File: config.mk
export PLATFORM = asap7
export DESIGN_NAME = regfile_seq
export DESIGN_NICKNAME = d
export VERILOG_FILES = /design/src/rtl/regfile_seq_pkg.sv /design/src/rtl/regfile_seq_pairdec.sv /design/src/rtl/regfile_seq.sv
export SDC_FILE = /design/constraint.sdc
export NUM_CORES = 1
export LEC_CHECK = 0
export BUFFER_PORTS_ARGS = -buffer_cell BUFx2_ASAP7_75t_R
export CAP_MARGIN = 15
export CORE_MARGIN = 3
export CORE_UTILIZATION = 40
export CORNER = TC
export CTS_CLUSTER_DIAMETER = 25
export DETAILED_ROUTE_END_ITERATION = 10
export GPL_ROUTABILITY_DRIVEN = 0
export PLACE_DENSITY_LB_ADDON = 0.12
export SYNTH_ARGS = -nofsm -noshare
export SYNTH_HDL_FRONTEND = slang
export SYNTH_SLANG_ARGS = --single-unit
File: constraint.sdc
# times in ps, capacitances in fF
create_clock -name clk -period 360 [get_ports clk]
set_input_delay 36 -clock clk [delete_from_list [all_inputs] [get_ports clk]]
set_output_delay 36 -clock clk [all_outputs]
set_load 5 [all_outputs]
File: src/rtl/regfile_seq_pkg.sv
// rtl/regfile_seq_pkg.sv - shared types and helpers for the register-pair command sequencer
package regfile_seq_pkg;

  typedef enum logic [2:0] {
    OP_NOP    = 3'd0,
    OP_LDLO   = 3'd1,
    OP_LDHI   = 3'd2,
    OP_LDPAIR = 3'd3,
    OP_RDPAIR = 3'd4,
    OP_STPAIR = 3'd5,
    OP_MOVE   = 3'd6,
    OP_RSVD   = 3'd7
  } op_e;

  typedef enum logic [2:0] {
    PAIR_BC = 3'd0,
    PAIR_DE = 3'd1,
    PAIR_HL = 3'd2,
    PAIR_WZ = 3'd3,
    PAIR_PC = 3'd4,
    PAIR_SP = 3'd5
  } pair_e;

  typedef enum logic [1:0] {
    ST_IDLE = 2'd0,
    ST_PH1  = 2'd1,
    ST_PH2  = 2'd2
  } state_e;

  typedef struct packed {
    logic lreg_wr;
    logic rreg_wr;
    logic lreg_rd;
    logic rreg_rd;
    logic dreg_wr;
    logic dreg_rd;
  } strobe_t;

  localparam logic [2:0] PAIR_ILLEGAL_MIN = 3'd6;

  function automatic logic pair_legal(input logic [2:0] code);
    return code < PAIR_ILLEGAL_MIN;
  endfunction

  function automatic logic op_two_phase(input op_e op);
    return (op == OP_LDPAIR) || (op == OP_STPAIR) || (op == OP_MOVE);
  endfunction

  function automatic logic op_uses_src(input op_e op);
    return (op == OP_RDPAIR) || (op == OP_STPAIR) || (op == OP_MOVE);
  endfunction

  function automatic logic op_uses_dst(input op_e op);
    return (op == OP_LDLO) || (op == OP_LDHI) || (op == OP_LDPAIR) || (op == OP_MOVE);
  endfunction

endpackage

File: src/rtl/regfile_seq_pairdec.sv
// rtl/regfile_seq_pairdec.sv - pair code plus enable to one-hot select {bc,de,hl,wz,pc,sp}
module regfile_seq_pairdec
  import regfile_seq_pkg::*;
(
  input  logic [2:0] pair_code,
  input  logic       en,
  output logic [5:0] sel
);

  // Bit 5 is BC down to bit 0 for SP; illegal codes select nothing.
  always_comb begin
    sel = '0;
    if (en && pair_legal(pair_code)) begin
      sel = 6'b100000 >> pair_code;
    end
  end

endmodule

File: src/rtl/regfile_seq.sv
// rtl/regfile_seq.sv - register-pair command sequencer; REGFILE_SEQ_ERR_EN adds cmd_err
module regfile_seq
  import regfile_seq_pkg::*;
(
  input  logic       clk,
  input  logic       rst,
  input  logic       cmd_valid,
  output logic       cmd_ready,
  input  logic [2:0] cmd_op,
  input  logic [2:0] cmd_src,
  input  logic [2:0] cmd_dst,
  output logic       bc_rw,
  output logic       de_rw,
  output logic       hl_rw,
  output logic       wz_rw,
  output logic       pc_rw,
  output logic       sp_rw,
  output logic       lreg_wr,
  output logic       rreg_wr,
  output logic       lreg_rd,
  output logic       rreg_rd,
  output logic       dreg_wr,
  output logic       dreg_rd,
  output logic       busy,
`ifdef REGFILE_SEQ_ERR_EN
  output logic       cmd_err,
`endif
  output logic       done
);

  state_e     state, state_next;
  op_e        op_q;
  logic [2:0] src_q, dst_q;

  op_e        eff_op;
  logic [2:0] eff_src, eff_dst;
  logic [2:0] code_n;
  logic       active_n;
  strobe_t    strb_raw, strb_n, strb_q;
  logic [5:0] sel_n, sel_q;
  logic       done_n, done_q, ready_q, busy_q;

  logic handshake;
  assign handshake = (state == ST_IDLE) && cmd_valid && ready_q;

  always_comb begin
    state_next = state;
    case (state)
      ST_IDLE: if (handshake) state_next = ST_PH1;
      ST_PH1:  state_next = op_two_phase(op_q) ? ST_PH2 : ST_IDLE;
      default: state_next = ST_IDLE;
    endcase
  end

  // Outputs are decoded from the state being entered so they can be registered
  // and still appear in the first cycle of that state.
  always_comb begin
    eff_op   = (state == ST_IDLE) ? op_e'(cmd_op) : op_q;
    eff_src  = (state == ST_IDLE) ? cmd_src : src_q;
    eff_dst  = (state == ST_IDLE) ? cmd_dst : dst_q;
    code_n   = eff_dst;
    active_n = 1'b0;
    strb_raw = '0;
    if (state_next == ST_PH1) begin
      case (eff_op)
        OP_LDLO:   begin active_n = 1'b1; strb_raw.lreg_wr = 1'b1; end
        OP_LDHI:   begin active_n = 1'b1; strb_raw.rreg_wr = 1'b1; end
        OP_LDPAIR: begin active_n = 1'b1; strb_raw.lreg_wr = 1'b1; end
        OP_RDPAIR: begin active_n = 1'b1; code_n = eff_src; strb_raw.dreg_rd = 1'b1; end
        OP_STPAIR: begin active_n = 1'b1; code_n = eff_src; strb_raw.lreg_rd = 1'b1; end
        OP_MOVE:   begin active_n = 1'b1; code_n = eff_src; strb_raw.dreg_rd = 1'b1; end
        default:   active_n = 1'b0;
      endcase
    end else if (state_next == ST_PH2) begin
      case (eff_op)
        OP_LDPAIR: begin active_n = 1'b1; strb_raw.rreg_wr = 1'b1; end
        OP_STPAIR: begin active_n = 1'b1; code_n = eff_src; strb_raw.rreg_rd = 1'b1; end
        OP_MOVE:   begin active_n = 1'b1; strb_raw.dreg_wr = 1'b1; end
        default:   active_n = 1'b0;
      endcase
    end
    strb_n = (active_n && pair_legal(code_n)) ? strb_raw : '0;
    done_n = ((state_next == ST_PH1) && !op_two_phase(eff_op)) || (state_next == ST_PH2);
  end

  regfile_seq_pairdec u_pairdec (
    .pair_code (code_n),
    .en        (active_n),
    .sel       (sel_n)
  );

  always_ff @(posedge clk or negedge rst) begin
    if (!rst) begin
      state   <= ST_IDLE;
      op_q    <= OP_NOP;
      src_q   <= '0;
      dst_q   <= '0;
      sel_q   <= '0;
      strb_q  <= '0;
      ready_q <= 1'b0;
      busy_q  <= 1'b0;
      done_q  <= 1'b0;
    end else begin
      state   <= state_next;
      if (handshake) begin
        op_q  <= op_e'(cmd_op);
        src_q <= cmd_src;
        dst_q <= cmd_dst;
      end
      sel_q   <= sel_n;
      strb_q  <= strb_n;
      ready_q <= (state_next == ST_IDLE);
      busy_q  <= (state_next != ST_IDLE);
      done_q  <= done_n;
    end
  end

`ifdef REGFILE_SEQ_ERR_EN
  logic err_n, err_q;
  always_comb begin
    err_n = done_n && ((eff_op == OP_RSVD)
                       || (op_uses_src(eff_op) && !pair_legal(eff_src))
                       || (op_uses_dst(eff_op) && !pair_legal(eff_dst)));
  end

  always_ff @(posedge clk or negedge rst) begin
    if (!rst) err_q <= 1'b0;
    else      err_q <= err_n;
  end

  assign cmd_err = err_q;
`endif

  assign cmd_ready = ready_q;
  assign busy      = busy_q;
  assign done      = done_q;
  assign {bc_rw, de_rw, hl_rw, wz_rw, pc_rw, sp_rw} = sel_q;
  assign lreg_wr   = strb_q.lreg_wr;
  assign rreg_wr   = strb_q.rreg_wr;
  assign lreg_rd   = strb_q.lreg_rd;
  assign rreg_rd   = strb_q.rreg_rd;
  assign dreg_wr   = strb_q.dreg_wr;
  assign dreg_rd   = strb_q.dreg_rd;

endmodule

==> results.md, run 1 <==
- Reg clk slew, reported paths: 41 ps
- Final setup viols: 0
- Max Slew Vio Count: 0
- Largest net degree at the start of global routing: 27
- Hold path depth: 2
- Setup ws final: 28.22 ps
- Total number of vias: 1466
- CP max FO: 10
- Maximum root-to-sink buffer count: 2
- Skew-Pair Late Insertion Delay: 49 ps
- Hold_ws: 3.579 ps
- Fmax: 3.014 GHz
- Top-level port count: 27
- CTS tree: done
- Synth-to-Final Area Change: 20.86%
- Synth Instances: 149
- Hold Startpoint: cmd_op[1]
- Synth Cell Area: 22.02 um^2
- Setup_tns: 0 ps
- Antenna viol nets, final: 0
- Die boundary width: 13.42 um
- FF-to-FF setup slack: 28 ps
- Minimum clock period: 331.8 ps
- Max incr delay on CP: 102 ps
- Max-Cap Viols: 0
- Starting DRT DRC Count: 38
- Reg2Reg Depth: 6
- Yosys top cell by area: DFFASRHQNx1
- HPWL Detailed: 358.4 um
- CP cell instances: BUFx6f > INVx1 > AND4x2 > AO22x2 > AO21x2 > AND4x2
- Worst rel slew slack: 65.69%
- Pwr Density: 18230 nW/um^2
- Root buffer selected by CTS: BUFx2
- Syn avg cell area: 0.1478 um^2
- Yosys cell types: 31
- Total Power Consumption: 0.4850 mW
- Crit end category: register
- Starting density of the core: 42.70%
- Worst R2R End: sel_q[2]
- Share of the synthesized area in the top cell type: 44.77%
- Row Count: 26
- Slowest-stage cell, CP: DFFASRHQNx1
- Top delay family on crit path: flip-flops
- Worst EP arrival: 364 ps
- Core Area: 51.55 um^2
- Clock sink total: 26
- Worst-Margin Slew: 109.8 ps
- YS warnings: 1
- CP dominant cell by count: AND4x2
- First-pass GRT wire length: 676 um
- Leakage power: 16.64 nW
- Worst vdd ir: 3.695 mV
- Hold Vio Cnt, Final: 0
- Final global-route overflow total: 0
- Total die area: 180.0 um^2
- Routed wire length: 424 um
- Startpoint types: register
- Nets: 218
- CP bufs+invs: 2
- Die Y: 13.42 um
- CP required: 392 ps
- WHS Endpoint: op_q[1]
- Dpl cell area: 26.03 um^2
- Non-Filler Instances: 256
- I/O Buffers: 26
- Synth area leaders: DFFASRHQNx1 (45%), AO21x1 (5.6%), INVx1 (4.8%), AOI221x1 (4.6%), AND4x2 (3.7%)
- Post-synth ARST share: 100.0%
- Synthesis-stage register bit count: 26
- DRC viols: 0
- 1st-pass router iterations: 4
- Share of cells above drive strength 1: 35.29%
- Wire per inst: 1.656 um
- Tcrit/Tclk final: 92.16%
- Final Cell Area: 26.61 um^2
- Worst Hold Class: primary input to register
- Worst Skew: 5.168 ps
- Setup Crit Path Kind: register to register
- RR Startpoint: state[0]
- Vias per inst: 5.727
- Number of global-route vias before repair: 1369
- Ant diodes: 0
- Cell total after placement: 248
- RSZ-0062 raised after global routing: false
- Post-synthesis sequential area ratio: 44.77%
- Setup WS pre-CTS: 32.46 ps
- Final core utilization: 51.61%
- CP Depth: 6
- Outcome: completed
- H-tree depth: 1
- Total track usage: 2.901%
- Number of buffers created by CTS: 3
- Ys flop type: DFFASRHQNx1
## routing by layer
metal	part of all wire (%)	GRT usage, %	routed length, um	vias up
M3	49	5.705	207	56
M5	3.8	0.9810	16	0
M2	36	5.761	153	811
M6	0	0	0	0
M7	0	0	0	-
M1	-	-	-	586
M4	11	1.690	46	13
## state kept, by name, summed over array words and instances, names as in the netlist
register and cells:
op_q 3, lreg_rd 1, done 1, rreg_wr 1
dst_q 3, lreg_wr 1, sel_q 6, state 2
dreg_wr 1, cmd_ready 1, busy 1, rreg_rd 1
dreg_rd 1, src_q 3
## cell usage after synthesis, types with 2 or more instances
master and n:
AND2x2 2, AND3x1 5, AND3x2 3, AND3x4 2
AND4x1 2, AND4x2 7, AO21x1 14, AO21x2 3
AOI21x1 6, AOI221x1 5, BUFx3 3, BUFx6f 3
DFFASRHQNx1 26, INVx1 24, NAND2x1 7, NAND3x1 3
NOR2x1 9, OA21x2 6, OA22x2 3, OR2x2 4
OR3x1 2
## worst max-delay path by stage
stage          startpoint  endpoint  slack (ps)
6_report         state[0]  sel_q[2]          28
5_1_grt          state[0]  sel_q[2]          22
4_1_cts          state[0]  sel_q[2]          30
3_5_place_dp     state[0]   rreg_wr          32
3_3_place_gp     state[0]   lreg_wr          34
2_1_floorplan     op_q[0]   lreg_wr          74
## repair_timing
item | CTS | global route
setup buffers | 0 | 0
endpoints found under the setup margin | 0 | 0
hold endpoints to repair | 26 | 4
hold buffers | 1 | 4
gates resized for setup | 0 | 0
## kinds of logic (layout without fill, tap and decap cells)
family / count (synthesis) / count (layout) / share of synthesized area [%]
simple gates: 48 / 48 / 22.91
compound gates: 41 / 41 / 22.58
buf+inv: 32 / 62 / 8.742
flops: 26 / 26 / 44.77
other cells: 1 / 26 / 0.1987
xor+xnor: 1 / 1 / 0.7947
## power by group
group | leakage [nW] | internal, mW | switching [mW]
combinational | 12.3 | 0.129 | 0.174
clock | 0.205 | 0.00877 | 0.0230
sequential | 4.15 | 0.117 | 0.0324
## cell usage in the layout, fill, tap and decap left out, drive strengths merged, types with 2 or more instances in the layout
master / n
NAND3: 3
AND4: 9
AOI221: 5
OR2: 4
AOI21: 6
OA22: 3
TIEHI: 26
AO21: 17
DFFASRHQN: 26
BUF: 37
OA21: 6
NOR2: 10
NAND2: 8
AND2: 2
INV: 25
OR3: 2
AND3: 10
## area by class of cell
class / instances / area (um^2)
clock buffer: 3 / 0.2187
fill: 294 / 24.95
inverter: 25 / 1.108
multi-input combinational: 90 / 10.19
sequential: 26 / 9.856
tap: 52 / 1.516
tie: 26 / 1.137
timing repair buffer: 34 / 2.581
No activity file was read; power rests on OpenSTA's default activity.
==> inputs of run 2 (changes only) <==
SYNTH_HIERARCHICAL = 1   (was not set)
SYNTH_MINIMUM_KEEP_SIZE = 0   (was not set)
==> results.md, run 2 <==
- Share of the synthesized area in the top cell type: 48.99%
- Tcrit/Tclk final: 96.31%
- Commonest non-fill, non-tap cells in the layout: BUFx2 (34), DFFASRHQNx1 (26), TIEHIx1 (26), INVx1 (23), AO21x1 (16)
- Maximum root-to-sink buffer count: 2
- Die Y: 13.09 um
- Root buffer selected by CTS: BUFx2
- Number of global-route vias before repair: 1324
- Max-Cap Viols: 0
- M2 WL: 141 um
- Synth area leaders: DFFASRHQNx1 (49%), AO21x1 (7.0%), NOR2x1 (6.5%), OA21x2 (5.6%), INVx1 (5.0%)
- Final core utilization: 52.46%
- FF-to-FF setup slack: 13 ps
- 1st-pass router iterations: 4
- Top-level port count: 27
- Largest net degree at the start of global routing: 27
- First-pass GRT wire length: 621 um
- Leakage power: 15.73 nW
- Largest Register: sel_q
- Crit end category: register
- Starting DRT DRC Count: 39
- Ys flop type: DFFASRHQNx1
- Worst rel slew slack: 65.67%
- Worst vdd ir: 3.028 mV
- RR Startpoint: state[0]
- Synth-to-Final Area Change: 23.55%
- Reg clk slew, reported paths: 42 ps
- CP required: 394 ps
- Core Area: 47.39 um^2
- Post-synth top cells: DFFASRHQNx1 (26), INVx1 (23), AO21x1 (16)
- Minimum clock period: 346.7 ps
- M3 Wirelength: 174 um
- Row Count: 25
- Clock sink total: 26
- Final setup viols: 0
- Share of cells above drive strength 1: 33.66%
- Total track usage: 2.775%
- Synth Cell Area: 20.12 um^2
- Total number of vias: 1333
- Setup_tns: 0 ps
- Post-synthesis sequential area ratio: 48.99%
- Startpoint types: register
- DRC viols: 0
- Area of the multi-input gates: 8.427 um^2
- Skew-Pair Late Insertion Delay: 50 ps
- Reg area: 9.856 um^2
- Post-synth ARST share: 100.0%
- CTS tree: done
- Routed wire length: 378 um
- YS warnings: 33
- Max reg flops: 6
- Total die area: 171.4 um^2
- Worst R2R End: sel_q[3]
- Filler Cells Inserted: 296
- RSZ-0062 raised after global routing: false
- Worst-Margin Slew: 109.8 ps
- I/O Buffers: 26
- Syn avg cell area: 0.1388 um^2
- Fmax: 2.884 GHz
- Ant diodes: 0
- Die boundary width: 13.09 um
- Antenna viol nets, final: 0
- Synth Instances: 145
- CP max FO: 9
- Critical path origin: state[0]
- Count leader, synth: DFFASRHQNx1
- Commonest non-fill, non-tap cell in the layout: BUFx2
- Total Power Consumption: 0.4174 mW
- Setup Crit Path Kind: register to register
- Nets: 216
- Worst EP arrival: 381 ps
- H-tree depth: 1
- Final global-route overflow total: 0
- Outcome: completed
- Pwr Density: 16790 nW/um^2
- Worst Hold Class: primary input to register
- Yosys cell types: 26
- Reg2Reg Depth: 8
- Post-CTS sizing: 0
- Wire length on M4: 43 um
- Yosys top cell by area: DFFASRHQNx1
- Synthesis-stage register bit count: 26
- Max Slew Vio Count: 0
- Hold Vio Cnt, Final: 0
- Worst Skew: 5.098 ps
- Crit path to: sel_q[3]
- Starting density of the core: 42.46%
- Number of buffers created by CTS: 3
- HPWL Detailed: 306.6 um
- Wire per inst: 1.500 um
- Vias per inst: 5.290
run 2: layer usage:
metal  vias up  track usage (%)  part of all wire [%]
M1         559                -                     -
M2         709            5.662                    37
M3          51            5.263                    46
M4          14            1.532                    11
M5           0            1.127                   4.5
M6           0                0                     0
M7           -                0                     0
run 2: kinds of logic after synthesis:
kind of cell / Yosys count / share of synthesized area, %
compound gates: 35 / 17.97
xor+xnor: 1 / 0.7971
buf+inv: 32 / 8.913
flops: 26 / 48.99
other cells: 1 / 0.2174
simple gates: 50 / 23.12
run 2: how the worst min path moves through the flow:
stage,start,to,slack [ps],cells after the start
3_5_place_dp,rst,sel_q[0],58,1
6_report,cmd_src[2],src_q[2],2,2
2_1_floorplan,rst,busy,15,0
5_1_grt,cmd_op[2],op_q[2],0.4,2
3_3_place_gp,rst,sel_q[0],58,1
4_1_cts,cmd_dst[2],dst_q[2],0.004,2
run 2: critical path: stages, from the launching register on:
cell         delay (ps)
DFFASRHQNx1          84
NAND2x2              34
OA21x2               35
AOI211x1             21
OA21x2               37
OR3x1                30
OA211x2              42
INVx2                13
AND4x2               33
run 2: stage by stage:
stage          hold WS, ps  cells  area (um^2)  worst slack, ps
2_1_floorplan        14.84    170        21.21            24.16
3_3_place_gp         57.84    243        24.19            23.75
3_5_place_dp         58.36    243        24.19            17.43
4_1_cts           0.004365    250        24.70            12.21
5_1_grt             0.3743    252        24.86            1.279
6_report             1.542    252        24.86            13.28
run 2: repair_timing:
item	in CTS	in global routing
endpoints found under the setup margin	0	2
hold endpoints to repair	29	1
setup buffers	0	1
hold buffers	4	1
run 2: power by group:
group / internal (mW) / switching [mW] / total [mW]
Combinational: 0.105 / 0.145 / 0.251
Sequential: 0.111 / 0.0234 / 0.134
Clock: 0.00877 / 0.0240 / 0.0327
run 2: cell type report:
| type | count | share of cell area (%) |
|---|---|---|
| Clock buffer | 3 | 0.8798 |
| Inverter | 27 | 4.985 |
| Multi-Input combinational cell | 86 | 33.90 |
| Sequential cell | 26 | 39.65 |
| Tap cell | 50 | 5.865 |
| Tie cell | 26 | 4.575 |
| Timing Repair Buffer | 34 | 10.15 |
==> inputs of run 3 (changes only) <==
BUFFER_PORTS_ARGS = not set   (was -buffer_cell BUFx2_ASAP7_75t_R)
DONT_BUFFER_PORTS = 1   (was not set)
REMOVE_ABC_BUFFERS = 1   (was not set)
==> results.md, run 3 (synthesized netlist as in run 2, its figures left out) <==
- Outcome: completed
- Post-CTS sizing: 0
- Total track usage: 2.933%
- Starting DRT DRC Count: 21
- Slowest-stage cell, CP: DFFASRHQNx1
- DRC viols: 0
- Max incr delay on CP: 85 ps
- Max reg flops: 6
- Startpoint types: register
- H-tree depth: 1
- Minimum clock period: 345.3 ps
- Core Area: 47.39 um^2
- Die Y: 13.09 um
- HPWL Detailed: 307 um
- Worst vdd ir: 4.170 mV
- CP bufs+invs: 1
- Clock sink total: 26
- Wire per inst: 1.680 um
- CP dominant cell by count: OA21x2
- Routed wire length: 405 um
- Crit end category: register
- CTS tree: done
- FF-to-FF setup slack: 15 ps
- Leakage power: 14.39 nW
- 1st-pass router iterations: 3
- Reg clk slew, reported paths: 43 ps
- Final core utilization: 50.98%
- Top-level port count: 27
- Vias per inst: 5.651
- Final global-route overflow total: 0
- Dpl cell area: 22.38 um^2
- Pwr Density: 17950 nW/um^2
- Worst EP arrival: 380 ps
- Synth-to-Final Area Change: 20.08%
- Root buffer selected by CTS: BUFx2
- Top delay family on crit path: compound AO/OA/AOI/OAI gates
- Share of cells above drive strength 1: 29.84%
- Ant diodes: 0
- Wire length on M4: 46 um
- Fmax: 2.896 GHz
- Final Cell Area: 24.16 um^2
- Total number of vias: 1362
- Total die area: 171.4 um^2
- M3 Wirelength: 183 um
- RSZ-0062 raised after global routing: false
- Worst rel slew slack: 64.91%
- Die boundary width: 13.09 um
- Max Slew Vio Count: 0
- M2 WL: 157 um
- Row Count: 25
- CP cell instances: NAND2x2 > OA21x2 > AOI211x1 > OA21x2 > OR3x1 > OA211x2 > INVx2 > AND4x2
- Largest net degree at the start of global routing: 27
- Commonest non-fill, non-tap cells in the layout: DFFASRHQNx1 (26), TIEHIx1 (26), INVx1 (23), BUFx2 (22), AO21x1 (16)
- Number of global-route vias before repair: 1318
- Maximum root-to-sink buffer count: 2
- I/O Buffers: 0
- Nets: 204
- Worst Skew: 5.633 ps
- Hold Vio Cnt, Final: 0
- Max-Cap Viols: 0
- CP required: 395 ps
- Worst-Margin Slew: 112.3 ps
- Worst Hold Class: primary input to register
- Skew-Pair Late Insertion Delay: 52 ps
- Starting density of the core: 42.46%
- First-pass GRT wire length: 648 um
- Antenna viol nets, final: 0
- CP max FO: 7
- Largest Register: sel_q
- Final setup viols: 0
- Number of buffers created by CTS: 3
- Tcrit/Tclk final: 95.91%
- Setup Crit Path Kind: register to register
run 3: where the power goes:
| part | internal (mW) | switching [mW] | total [mW] |
|---|---|---|---|
| registers | 0.111 | 0.0247 | 0.135 |
| logic | 0.108 | 0.147 | 0.255 |
| clock network | 0.0180 | 0.0256 | 0.0436 |
| total | 0.237 | 0.197 | 0.434 |
run 3: worst reg2reg max path, delay by kind of cell, from the launching register on:
kind,cells,stage delay (ps)
buffers and inverters,1,13
and+or+nand+nor,3,96
DFF,1,85
AOI/OAI and AO/OA,4,135
run 3: metal layers:
| metal | part of all wire [%] | vias to the layer above | GRT usage, % |
|---|---|---|---|
| M7 | 0 | - | 0 |
| M6 | 0 | 0 | 0 |
| M5 | 4.2 | 0 | 0.9830 |
| M4 | 11 | 14 | 1.508 |
| M3 | 45 | 57 | 5.639 |
| M2 | 39 | 755 | 6.169 |
| M1 | - | 536 | - |
run 3: through the flow:
stage	setup slack [ps]	TNS, ps	hold WS, ps	power (mW)	instances
6_report	14.74	0	9.358	0.4336	241
3_5_place_dp	23.04	0	15.87	0.3734	218
5_1_grt	4.305	0	8.101	0.4530	241
2_1_floorplan	-28.97	-84.07	14.84	0.3438	165
4_1_cts	16.74	0	8.825	0.4351	241
3_3_place_gp	27.74	0	15.75	0.3702	218
run 3: repair_timing:
action,in CTS,in global routing
setup buffers,0,0
hold buffers,19,0
hold endpoints to repair,35,0
run 3: cell type report:
| cell class | instances | area, um^2 |
|---|---|---|
| inverter | 27 | 1.239 |
| timing repair buffer | 22 | 1.648 |
| fill | 279 | 23.23 |
| sequential | 26 | 9.856 |
| tap | 50 | 1.458 |
| tie | 26 | 1.137 |
| multi-input combinational | 86 | 8.427 |
| clock buffer | 4 | 0.3937 |
run 3: path summary, 6_finish.rpt:
path	from	to	cells after the start
max in group asynchronous	rst	dst_q[0]	2
hold / removal	cmd_op[2]	lreg_wr	3
setup reg to reg	state[1]	sel_q[3]	8
hold reg to reg	dst_q[0]	dst_q[0]	3
setup / recovery	state[1]	sel_q[3]	8
min in group asynchronous	rst	src_q[2]	2
